`config.mk`:
```
export PLATFORM = ihp-sg13g2
export DESIGN_NAME = rf_wb_arbiter
export DESIGN_NICKNAME = d
export VERILOG_FILES = /design/src/rtl/rf_wb_arbiter.sv
export SDC_FILE = /design/constraint.sdc
export NUM_CORES = 1
export LEC_CHECK = 0
export BUFFER_PORTS_ARGS = -buffer_cell sg13g2_buf_2
export CAP_MARGIN = 0
export CORE_AREA = 30 30 248 251
export DETAILED_ROUTE_END_ITERATION = 8
export DIE_AREA = 0 0 278 281
export PLACE_DENSITY_LB_ADDON = 0.25
export SKIP_CTS_REPAIR_TIMING = 1
export SLEW_MARGIN = 20
export SYNTH_ARGS = -nofsm -noshare
export SYNTH_HDL_FRONTEND = slang
export SYNTH_SLANG_ARGS = --single-unit
```
`constraint.sdc`:
```
create_clock -name clk -period 1.7 [get_ports clk]
set_clock_uncertainty 0.05 [all_clocks]
set_input_delay 0.085 -clock clk [delete_from_list [all_inputs] [get_ports clk]]
set_output_delay 0.085 -clock clk [all_outputs]
set_load 0.05 [all_outputs]
```
`src/rtl/rf_wb_arbiter.sv`:
```
// Register-file writeback arbiter with per-register pending-write scoreboard.
// Define RF_WB_RR_ARB_EN for round-robin ALU/LD arbitration; default is fixed ALU priority.
module rf_wb_arbiter #(
  parameter int NREG = 32,
  parameter int AW   = 5,
  parameter int DW   = 32
) (
  input  logic          clk,
  input  logic          reset,
  input  logic          alu_valid,
  output logic          alu_ready,
  input  logic [AW-1:0] alu_addr,
  input  logic [DW-1:0] alu_data,
  input  logic          ld_valid,
  output logic          ld_ready,
  input  logic [AW-1:0] ld_addr,
  input  logic [DW-1:0] ld_data,
  output logic          rf_write_en,
  output logic [AW-1:0] rf_write_addr,
  output logic [DW-1:0] rf_write_val,
  input  logic          rsv_valid,
  output logic          rsv_ready,
  input  logic [AW-1:0] rsv_addr,
  input  logic [AW-1:0] chk_rs1,
  input  logic [AW-1:0] chk_rs2,
  output logic          chk_stall,
  output logic          wb_err
);

  logic          grant_alu;
  logic          grant_ld;
  logic          wb_fire;
  logic [AW-1:0] wb_addr;
  logic [DW-1:0] wb_data;
  logic          rsv_fire;
  logic          wb_unreserved;
  logic [1:0]    count_reg  [NREG];
  logic [1:0]    count_next [NREG];

`ifdef RF_WB_RR_ARB_EN
  // ptr_reg low means the ALU wins the next contested cycle.
  logic ptr_reg;
  logic ptr_next;

  always_comb begin
    grant_alu = 1'b0;
    grant_ld  = 1'b0;
    ptr_next  = ptr_reg;
    if (!reset) begin
      grant_alu = alu_valid && (!ld_valid || !ptr_reg);
      grant_ld  = ld_valid && (!alu_valid || ptr_reg);
      if (alu_valid && ld_valid) begin
        ptr_next = grant_alu;
      end
    end
  end

  always_ff @(posedge clk) begin
    if (reset) begin
      ptr_reg <= 1'b0;
    end else begin
      ptr_reg <= ptr_next;
    end
  end
`else
  always_comb begin
    grant_alu = 1'b0;
    grant_ld  = 1'b0;
    if (!reset) begin
      grant_alu = alu_valid;
      grant_ld  = ld_valid && !alu_valid;
    end
  end
`endif

  assign alu_ready = grant_alu;
  assign ld_ready  = grant_ld;
  assign wb_fire   = grant_alu || grant_ld;
  assign wb_addr   = grant_alu ? alu_addr : ld_addr;
  assign wb_data   = grant_alu ? alu_data : ld_data;

  assign rsv_ready     = (count_reg[rsv_addr] != 2'd3);
  assign rsv_fire      = rsv_valid && rsv_ready && !reset;
  assign wb_unreserved = wb_fire && (wb_addr != '0) && (count_reg[wb_addr] == 2'd0);

  assign chk_stall = ((chk_rs1 != '0) && (count_reg[chk_rs1] != 2'd0)) ||
                     ((chk_rs2 != '0) && (count_reg[chk_rs2] != 2'd0));

  // A reservation and a writeback on the same register cancel out.
  generate
    for (genvar gi = 0; gi < NREG; gi++) begin : g_count
      if (gi == 0) begin : g_zero
        assign count_next[gi] = 2'd0;
      end else begin : g_reg
        logic rsv_hit;
        logic wb_hit;
        assign rsv_hit = rsv_fire && (rsv_addr == AW'(gi));
        assign wb_hit  = wb_fire && (wb_addr == AW'(gi));
        assign count_next[gi] =
          (rsv_hit && !wb_hit) ? count_reg[gi] + 2'd1 :
          (wb_hit && !rsv_hit && count_reg[gi] != 2'd0) ? count_reg[gi] - 2'd1 :
          count_reg[gi];
      end
    end
  endgenerate

  always_ff @(posedge clk) begin
    if (reset) begin
      for (int i = 0; i < NREG; i++) begin
        count_reg[i] <= 2'd0;
      end
      rf_write_en   <= 1'b0;
      rf_write_addr <= '0;
      rf_write_val  <= '0;
      wb_err        <= 1'b0;
    end else begin
      count_reg   <= count_next;
      rf_write_en <= wb_fire;
      if (wb_fire) begin
        rf_write_addr <= wb_addr;
        rf_write_val  <= wb_data;
      end
      if (wb_unreserved) begin
        wb_err <= 1'b1;
      end
    end
  end

endmodule

```
After elaboration in Yosys (flattened, before gate mapping). Cells that the tools add are included. W data, S select, Z words.

Register bits: 103. Latch bits: 0. Bits in writable memories: 0. Bits in read-only memories: 0. Bits of input ports: 94. Output and inout bits: 43. Logic and storage cells: 543. Memories kept: 0.

Add/subtract/negate cells: 62. Multiply operators: 0. Div/mod/pow operators: 0. Magnitude comparators: 4. Eq/ne operators: 63. Shift operators: 0. Multiplexer cells: 78. Bitwise gates (word level): 4. Reduce and logical (&&, ||, !) cells: 296.

Operators with widths (count): $logic_and A1 B1 Y1 (162); $eq A5 B5 Y1 const B (32); $mux W2 (70); $reduce_bool A2 Y1 (64); $eq A5 B4 Y1 const B (16); $logic_not A1 Y1 (64); $add A2 B1 Y2 const B (31); $sub A2 B1 Y2 const B (31); $bmux W2 S5 (4); $eq A5 B3 Y1 const B (8); $mux W32 (1); $ge A6 B6 Y1 const B (4); $not A5 Y6 (4); $eq A5 B2 Y1 const B (4); $reduce_bool A5 Y1 (3); $eq A5 B1 Y1 const B (2); $mux W5 (1); $logic_not A2 Y1 (1); $logic_or A1 B1 Y1 (2); $mux W1 (2); $ne A2 B2 Y1 const B (1).

Longest topological paths before layout. Gate-level depths: netlist (run 1).

Depth in word-level cells: 13. Mapped depth: 12. Mapped depth without buffers: 8.

Least setup slack after synthesis (run 1). No wires, ideal clock.

Path kind: input-to-reg. From: in reset. To: reg wb_err. Library setup time: 0.131 ns. Arrival: 1.212 ns. Required time: 1.519 ns. Path slack: 0.308 ns. Stages: 11. Path buffers: 4. Cells stage by stage: buf_8 -> nand2b_2 -> buf_8 -> buf_16 -> mux2_1 -> buf_8 -> nor2_1 -> or4_1 -> a221oi_1 -> a221oi_1 -> nor3_1.

Longest elaborated chain between the ends: 8. Elaborated cells between the ends (all ways): 12. Those cells by class: 6 x mux; 1 x bitwise; 5 x reduce/logical.

Ends and longest elaborated chain: start: declaration (line 9) `input logic reset,`; $mux W1 (line 69) `if (!reset) begin`; $mux W5 (line 79) `assign wb_addr = grant_alu ? alu_addr : ld_addr;`; $not A5 Y6 (not written as such) (line 84) `assign wb_unreserved = wb_fire && (wb_addr != '0) && (count_reg[wb_addr] == 2'd0);`; $bmux W2 S5 (line 84); $mux W2 (not written as such) (2 in a row) (line 84); $logic_not A2 Y1 (line 84); $logic_and A1 B1 Y1 (line 84); end signal: assignment (line 115) `wb_err <= 1'b0;`; end signal: assignment (line 124) `wb_err <= 1'b1;`; end: declaration (line 27) `output logic wb_err`.

Several ways; a longest one is shown, not always the timed one. The select of a mux whose other input is x is not followed. A chain may end at the register's enable or synchronous reset.

Final worst setup path (run 1).
From: reg count_reg[6] (netlist bit). To: out chk_stall.

Longest elaborated chain between the ends: 6. Elaborated cells between the ends (all ways): 11. Those cells by class: 6 x mux; 5 x reduce/logical.

Ends and longest elaborated chain: start: declaration (line 37) `logic [1:0] count_reg [NREG];`; start signal: assignment (line 117) `count_reg <= count_next;`; $bmux W2 S5 (on tied branches) (line 86, 87); $mux W2 (on tied branches) (2 in a row) (line 86, 87); $reduce_bool A2 Y1 (on tied branches) (line 86, 87); $logic_and A1 B1 Y1 (on tied branches) (line 86, 87); $logic_or A1 B1 Y1 * (line 86) `assign chk_stall = ((chk_rs1 != '0) && (count_reg[chk_rs1] != 2'd0)) ||`; end: declaration (line 26) `output logic chk_stall,`.

Every way passes the cells marked *; elsewhere a longest branch is shown, timed or not. The select of a mux whose other input is x is not followed.

==> results of run 1 <==
stage by stage:
step | setup TNS (ns) | util (%) | worst slack (ns) | power, mW
final | 0 | 37.30 | 0.1058 | 6.408
after CTS | -0.08414 | 34.62 | -0.08373 | 6.333
after floorplan | 0 | - | 0.3078 | 3.848
after detailed placement | 0 | 32.92 | 0.05297 | 4.080
after global placement | 0 | 32.92 | 0.08813 | 4.077
after global routing | 0 | 37.30 | 0.0001167 | 6.635
per-layer routing:
layer	part of all wire (%)	GRT usage (%)	vias up
Metal1	-	-	4173
Metal2	52	15.17	3634
Metal3	45	10.49	177
Metal4	3.4	0.04871	0
Metal5	0	0	-
kinds of logic (layout without fill, tap and decap cells):
logic type	Yosys count	count (layout)	synth area share, %
multiplexers	33	33	6.245
buffers and inverters	142	362	9.149
other	1	101	0.05140
AO/OA/AOI/OAI	280	280	19.39
AND/OR/NAND/NOR	477	477	30.12
flip-flops	101	101	35.04
worst max-delay path, cell delays in order, from the launching register on:
cell,delay [ns]
dfrbpq_1,0.23
nor2_1,0.20
a21oi_1,0.11
mux4_1,0.19
mux4_1,0.19
or2_1,0.11
buf_2,0.14
cells in the final DEF (no fill, tap or decap), types with 6 or more instances in the layout:
cell type	synthesis	routed
a21o_1	10	10
inv_1	22	33
nor2_1	117	103
a21oi_1	148	146
nand3_1	25	25
mux2_1	17	17
nand2b_1	43	43
a221oi_1	26	26
o21ai_1	89	89
nor3_1	51	51
and2_1	15	15
dfrbpq_1	101	96
nor4_2	21	21
tiehi	1	101
dlygate4sd3_1	0	68
buf_2	13	144
nand2_2	6	6
buf_1	85	92
nor2b_1	11	11
mux4_1	14	14
nand2_1	131	131
nand4_1	8	8
or2_1	29	29
buf_16	2	16
nor2_2	3	17
final timing paths:
check	startpoint	slack, ns	to
worst min-delay path	reset	0.008	count_reg[31]
worst max-delay path	count_reg[6]	0.11	chk_stall
worst min register to register	rf_write_addr[4]	0.28	rf_write_addr[4]
worst max register to register	count_reg[28]	0.23	count_reg[28]
area by class of cell:
class | count | area share [%]
multi-input combinational | 790 | 44.62
sequential | 101 | 27.87
timing repair buffer | 311 | 18.12
clock buffer | 17 | 4.214
tie | 101 | 4.122
inverter | 23 | 0.7142
clock inverter | 11 | 0.3367
power by group:
group	internal, mW	total (mW)	switching [mW]
clock	1.43	2.22	0.792
sequential	3.29	3.31	0.0239
combinational	0.381	0.876	0.494
total	5.10	6.41	1.31
==> out/metrics.cfg, run 1 <==
[detailed_routing]
route.detailed.drc = 0
ant_nets = 0
drt-total-wl_um = 38430
avgViaCountPerCell = 5.897
metal4WireLength_um = 1319
drt-metal2-wl_um = 19870
dr.first_iter.drc_count = 414
vias = 7984
metal3_length_um = 17240
first_pass_iters = 4
wl_per_cell_um = 28.38

[layout]
stdcell_count = 1354
nNetsFinal = 1439
multi_input_area_mm2 = 0.007934
syn_to_final_growth_pct = 25.94
largest_reg_flops = 62
drive_gt1_share_pct = 16.77
seqCellArea_mm2 = 0.004957
final_cell_area_mm2 = 0.01778
insertedDiodeCount = 0
fillerInstances = 3115

[timing]
rsz0062_at_grt = false
slew-limit-headroom_pct = 87.02
setup_viol = 0
whs_ns = 0.007709
hold_viol_final = 0
worst-slew-pin-transition_ns = 0.3254
period_share_pct = 93.78
slew_violations = 0
fanout_violations = 1
max_freq_mhz = 627.3
period_minus_slack_ns = 1.594

[worst_setup_path]
ff2ff_path_depth = 6
end_kind = output pin
arrival_ns = 1.46
critical_path_class = reg2out
critical_path_required_ns = 1.56
critPathMaxFanout = 6
startpoint_type = flop

[global_route]
gr-total-overflow = 0
grt_usage_pct = 6.321
grt_max_degree = 17
grt_pass1_vias = 7779
grt_first_pass_wirelength_um = 55650
antenna_found_initial = 0

[placement]
dp_cells = 1249
place.gp.congestion = 0.5393
placed_area_mm2 = 0.01569
io_buffers = 136
place_hpwl_um = 30970

[clocking]
htreeDepth = 4
cts_sinks = 101
clk_pin_slew_ns = 0.03
cts_tree = done
cts-root-buf = buf_8
cts.path.max_buffers = 2
cts_buffers = 17
clock_latency_ns = 0.31

[outcome]
status = finished, violations left
violations = fanout limit

[floorplan]
die-width_um = 278
dieArea_mm2 = 0.07812
start_util_pct = 29.62
pin_count = 137
taps = 0
die_h_um = 281
rows = 58
core-area_mm2 = 0.04767

[synthesis]
synth_top_area_cell = dfrbpq_1
yosys_most_used_dff = dfrbpq_1
synth.top_cell.area_share_pct = 35.04
synth_cell_types = 35
ys_seq_area_share_pct = 35.04
synth.ff_latch_count = 101
synthTopCellsByCount = a21oi_1 (148), nand2_1 (131), nor2_1 (117)
synthTopCellsByArea = dfrbpq_1 (35%), a21oi_1 (9.5%), nand2_1 (6.7%), nor2_1 (6.0%), o21ai_1 (5.7%)
yosysMostFrequentCell = a21oi_1
syn_avg_cell_area_um2 = 13.66
synth_area_mm2 = 0.01412
yosysWarnings = 1
syn_inst = 1034

[power_and_ir_drop]
power.leakage_nw = 1953
powerDensity_mw_per_mm2 = 360.4
worst_ir_drop_vdd_mv = 6.496

[run]
cap_viol_max_count = 0

[hold_path]
hp-class = in2reg
whs_path_depth = 3

Power figures use the tool's default switching activity.
==> run 2: changes to the inputs <==
Settings changed: PLACE_DENSITY set to 0.46, PLACE_DENSITY_LB_ADDON 0.25 to not set.
==> run 2 against run 1 <==
  * Sequential power is essentially flat
  * Sequential share of layout area shrank 0.11 points
  * Total power grew 0.12%
  * Register-to-register slack gained 0.02 ns
  * The flow still finishes with violations (fanout limit)
  * Via count shrank 2.3%
  * Die area is the same
  * Fmax shrank 1.1%
  * Utilization grew 0.11 points
  * Largest cell class unchanged
  * Largest power group unchanged
  * Count of clock-buffer cells in the layout is the same
  * Hold slack gained 0.017 ns
  * Non-clock buffer count grew 7
==> out/metrics.cfg, run 2 (synthesis gave the netlist of run 1 again) <==
[timing]
slew_violations = 0  ; unchanged
period_minus_slack_ns = 1.612  ; +0.01793 ns
worst-slew-pin-transition_ns = 0.3199  ; -0.005449 ns
tns_ns = 0  ; unchanged
period_share_pct = 94.83  ; +1.1 points
hold_viol_final = 0  ; unchanged
fanout_violations = 1  ; unchanged
max_freq_mhz = 620.3  ; -1.1%
rsz0062_at_grt = true
setup_viol = 0  ; unchanged
slew-limit-headroom_pct = 87.24  ; +0.22 points

[detailed_routing]
first_pass_iters = 4  ; unchanged
route.detailed.drc = 0  ; unchanged
drt-total-wl_um = 38750  ; +0.83%
dr.first_iter.drc_count = 301  ; -27%
ant_nets = 0  ; unchanged
avgViaCountPerCell = 5.733  ; -2.8%
vias = 7803  ; -2.3%
wl_per_cell_um = 28.47  ; +0.31%

[layout]
drive_gt1_share_pct = 16.31  ; -0.45 points
syn_to_final_growth_pct = 26.33
largest_reg_flops = 62  ; unchanged
stdcell_count = 1361  ; +0.52%
final_cell_area_mm2 = 0.01784  ; +0.31%
utilization_pct = 37.42  ; +0.11 points
multi_input_area_mm2 = 0.007911  ; -0.30%
insertedDiodeCount = 0  ; unchanged
seqCellArea_mm2 = 0.004953  ; about the same
layout_common_cells = a21oi_1 (147), buf_2 (144), nand2_1 (131), nor2_1 (108), tiehi (101)
mostFrequentLayoutCell = a21oi_1
nNetsFinal = 1446  ; +0.49%
fillerInstances = 3174  ; +1.9%

[power_and_ir_drop]
comb_power_share_pct = 13.8  ; about the same
clockPowerShare_pct = 34.6  ; about the same
power_frac_seq_pct = 51.6  ; about the same
powerDensity_mw_per_mm2 = 359.7  ; -0.18%
power.leakage_nw = 1940  ; -0.65%
internal_power_mw = 5.104  ; +0.16%
total_power_mw = 6.416  ; +0.12%
sw_frac_of_total_pct = 20.42  ; -0.027 points
p_sw_mw = 1.310  ; about the same
worst_ir_drop_vdd_mv = 8.836  ; +36%

[floorplan]
dieArea_mm2 = 0.07812  ; unchanged
rows = 58  ; unchanged
core-area_mm2 = 0.04767  ; unchanged
taps = 0  ; unchanged
die-width_um = 278  ; unchanged
die_h_um = 281  ; unchanged
pin_count = 137  ; unchanged
start_util_pct = 29.62  ; unchanged

[worst_setup_path]
critPathMaxStageDelay_ns = 0.24  ; about the same
startpoint_type = flop
critical_path_required_ns = 1.56  ; about the same
end_kind = output pin
critical_path_class = reg2out
arrival_ns = 1.48  ; +0.02 ns
crit_slowest_cell = dfrbpq_1
crit_chain = nor2_1 -> a21oi_1 -> mux4_1 -> mux4_1 -> or2_1 -> buf_4
critPathMaxFanout = 6  ; unchanged
crit_top_cell = mux4_1

[global_route]
antenna_found_initial = 0  ; unchanged
grt_usage_pct = 6.447  ; +0.13 points
grt_pass1_vias = 7796  ; +0.22%
grt_max_degree = 17  ; unchanged
grt_first_pass_wirelength_um = 56720  ; +1.9%
gr-total-overflow = 0  ; unchanged

[placement]
place.gp.congestion = 0.5261  ; -2.4%
io_buffers = 136  ; unchanged
dp_cells = 1254  ; +0.40%
place_hpwl_um = 31330  ; +1.2%
placed_area_mm2 = 0.01577  ; +0.51%

[clocking]
cts_tree = done
clock_latency_ns = 0.31  ; about the same
htreeDepth = 4  ; unchanged
cts_buffers = 17  ; unchanged
cts_sinks = 101  ; unchanged
cts.path.max_buffers = 2  ; unchanged
cts-root-buf = buf_8
clk_pin_slew_ns = 0.03  ; about the same

[outcome]
status = finished, violations left
violations = fanout limit

[run]
cap_viol_max_count = 0  ; unchanged

[hold_path]
hp-class = in2reg

run 2: worst paths after layout:
kind	start	to	slack, ns	cells after the start
setup / recovery	count_reg[7]	chk_stall	0.09	6
hold / removal	ld_addr[1]	rf_write_addr[1]	0.02	5
setup reg to reg	count_reg[35]	count_reg[36]	0.25	8
hold reg to reg	count_reg[8]	count_reg[9]	0.29	2
run 2: metrics by stage:
step / hold slack (ns) / setup WS [ns]
floorplan: 0.1598 / 0.3078
global placement: 0.2284 / 0.03811
detailed placement: 0.2299 / 0.04202
CTS: -0.1167 / -0.1127
global route: 0.004216 / -0.007974
finish: 0.02491 / 0.08782
run 2: layout make-up:
cell class                 count  share of cell area (%)
multi-input combinational    790                   44.35
sequential                   101                   27.77
timing repair buffer         318                   18.52
clock buffer                  17                   4.201
tie                          101                   4.109
inverter                      23                  0.7120
clock inverter                11                  0.3357
run 2: critical path: cells and delay by family (launching register included):
kind                   cells  cell delay, ns
AO/OA/AOI/OAI              1            0.13
multiplexers               2            0.40
flip-flops                 1            0.24
buffers and inverters      1            0.11
AND/OR/NAND/NOR            2            0.29
run 2: routing by layer:
layer / vias to the layer above / wire [um] / GRT usage (%)
Metal2: 3536 / 20630 / 15.35
Metal1: 4187 / - / -
Metal4: 4 / 436 / 0
Metal3: 76 / 17680 / 10.84
Metal5: - / 6 / 0
run 2: power groups by stage:
stage	sequential (mW)	combinational [mW]	clock, mW
floorplan	3.42	0.427	0
global placement	3.34	0.751	0
finish	3.31	0.885	2.22
detailed placement	3.34	0.752	0
global route	3.31	0.963	2.37
CTS	3.31	0.754	2.29
==> run 3: changes to the inputs <==
Settings changed: CORE_AREA 30 30 248 251 to 30 30 192 195, DIE_AREA 0 0 278 281 to 0 0 222 225, PLACE_DENSITY 0.46 to 0.76, SLEW_MARGIN 20 to 30.
==> run 3 against run 2 <==
  * The run ends with hold timing, fanout limit unresolved
  * Final cell count shrank 2.9%
  * Combinational power shrank 6.4%
  * Clock power shrank 2%
  * First-iteration DRC count grew 150%
  * Routed wire length shrank 6.6%
  * Sequential power is essentially flat
  * Critical path depth grew 1
  * Die area shrank 36%
  * Sequential share of layout area grew 0.77 points
  * Non-clock buffer count shrank 40
  * Largest cell class unchanged
  * Highest routed layer unchanged
==> out/metrics.cfg, run 3 (synthesis gave the netlist of run 1 again) <==
[outcome]
status = finished, violations left
violations = hold timing, fanout limit

[layout]
syn_to_final_growth_pct = 22.77
mostFrequentLayoutCell = a21oi_1
drive_gt1_share_pct = 16.35  ; +0.040 points
layout_common_cells = a21oi_1 (147), buf_2 (144), nand2_1 (131), nor2_1 (102)
insertedDiodeCount = 0  ; unchanged
nNetsFinal = 1406  ; -2.8%
largest_reg_flops = 62  ; unchanged
fillerInstances = 1319  ; -58%

[power_and_ir_drop]
comb_power_share_pct = 13.1  ; -0.7 points
powerDensity_mw_per_mm2 = 363.9  ; +1.2%
power.leakage_nw = 664.5  ; -66%
clockPowerShare_pct = 34.4  ; -0.2 points
p_sw_mw = 1.253  ; -4.4%
total_power_mw = 6.308  ; -1.7%
sw_frac_of_total_pct = 19.86  ; -0.56 points
internal_power_mw = 5.054  ; -0.97%
worst_ir_drop_vdd_mv = 16.39  ; +86%
power_frac_seq_pct = 52.5  ; +0.9 points

[worst_setup_path]
r2r_end = count_reg[48]
crit_slowest_cell = dfrbpq_1
end_kind = output pin
critPathMaxStageDelay_ns = 0.24  ; about the same
crit_chain = nor2_2 -> a21oi_1 -> a221oi_1 -> a21oi_1 -> mux4_1 -> or2_1 -> buf_2
critical_path_required_ns = 1.56  ; about the same
critical_path_class = reg2out
worstReg2RegStart = count_reg[55]
startpoint_type = flop
arrival_ns = 1.48  ; about the same
reg2reg_slack_ns = 0.24  ; about the same
critPathMaxFanout = 6  ; unchanged
crit_top_cell = a21oi_1
ff2ff_path_depth = 7  ; -1

[placement]
io_buffers = 136  ; unchanged
place_hpwl_um = 27820  ; -11%
post-place-ws_ns = 0.06356  ; +0.02154 ns
place.gp.congestion = 0.5784  ; +9.9%

[global_route]
grt_usage_pct = 9.109  ; +2.7 points
metal4_usage_pct = 0.3267  ; +0.33 points
antenna_found_initial = 0  ; unchanged
grt_first_pass_wirelength_um = 52110  ; -8.1%
grtUsagemetal2_pct = 23.85  ; +8.5 points
grt_max_degree = 17  ; unchanged
grt_pass1_vias = 7551  ; -3.1%
metal3_usage_pct = 13.25  ; +2.4 points
gr-total-overflow = 0  ; unchanged
busiest_layer = Metal2

[detailed_routing]
vias = 8373  ; +7.3%
route.detailed.drc = 0  ; unchanged
first_pass_iters = 5  ; +1
ant_nets = 0  ; unchanged
wl_per_cell_um = 27.40  ; -3.8%
avgViaCountPerCell = 6.338  ; +11%
drt-total-wl_um = 36190  ; -6.6%
dr.first_iter.drc_count = 752  ; +150%

[clocking]
clock_latency_ns = 0.31  ; about the same
cts.path.max_buffers = 2  ; unchanged
cts_sinks = 101  ; unchanged
cts_tree = done
cts_buffers = 17  ; unchanged
htreeDepth = 4  ; unchanged
clk_pin_slew_ns = 0.03  ; about the same
cts-root-buf = buf_8

[timing]
fanout_violations = 1  ; unchanged
slew-limit-headroom_pct = 85.33  ; -1.9 points
setup_viol = 0  ; unchanged
period_share_pct = 95.05  ; +0.21 points
slew_violations = 0  ; unchanged
tns_ns = 0  ; unchanged
max_freq_mhz = 618.9  ; -0.23%
whs_ns = -0.01150  ; -0.03641 ns
period_minus_slack_ns = 1.616  ; +0.003638 ns
postLayoutSetupSlackWorst_ns = 0.08418  ; -0.003638 ns
rsz0062_at_grt = false
hold_viol_final = 3  ; +3
worst-slew-pin-transition_ns = 0.3679  ; +0.04795 ns

[floorplan]
die-width_um = 222  ; -20%
pin_count = 137  ; unchanged
die_h_um = 225  ; -20%
dieArea_mm2 = 0.04995  ; -36%
start_util_pct = 53.70  ; +24 points
core-area_mm2 = 0.02629  ; -45%
rows = 43  ; -26%
taps = 0  ; unchanged

[run]
cap_viol_max_count = 0  ; unchanged

[hold_path]
whs_path_depth = 5  ; unchanged
min_to = rf_write_val[21]
min-delay-start = ld_data[21]
hp-class = in2reg

-- run 3: worst max path at each step --
| stage | from | to | cells after the start |
|---|---|---|---|
| global placement | reset | count_reg[54] | 9 |
| CTS | count_reg[14] | chk_stall | 7 |
| detailed placement | reset | count_reg[54] | 9 |
| floorplan | reset | wb_err | 11 |
| global route | count_reg[26] | chk_stall | 7 |
| finish | count_reg[26] | chk_stall | 7 |
-- run 3: metal layers --
metal	wire [um]	share of wire [%]
Metal2	19030	53
Metal3	14270	39
Metal4	2683	7.4
Metal5	200	0.55
-- run 3: final cells by class --
type	count	area, um2	share of cell area, %
Sequential cell	101	4948	28.54
Multi-Input combinational cell	790	7933	45.76
Clock inverter	11	59.88	0.3454
Inverter	23	127.0	0.7327
Timing Repair Buffer	278	2785	16.07
Clock buffer	17	749.3	4.323
Tie cell	101	733.0	4.229
-- run 3: metrics by stage --
step	utilization, %	cells	instance area [um2]
3_5_place_dp	59.22	1237	15570
2_1_floorplan	-	1134	14850
6_report	65.93	1321	17330
5_1_grt	65.93	1321	17330
4_1_cts	62.29	1265	16380
3_3_place_gp	59.22	1237	15570
-- run 3: critical path, delay by kind of cell, from the launching register on --
| family | cells | cell delay (ns) |
|---|---|---|
| buffers and inverters | 1 | 0.14 |
| multiplexers | 1 | 0.19 |
| flip-flops | 1 | 0.24 |
| AO/OA/AOI/OAI | 3 | 0.38 |
| AND/OR/NAND/NOR | 2 | 0.24 |
-- run 3: power groups by stage --
stage                     sequential (mW)  clock, mW  combinational [mW]
final                                3.31       2.17               0.828
after CTS                            3.31       2.21               0.716
after global routing                 3.31       2.30               0.888
after global placement               3.34          0               0.702
after detailed placement             3.34          0               0.712
after floorplan                      3.42          0               0.427
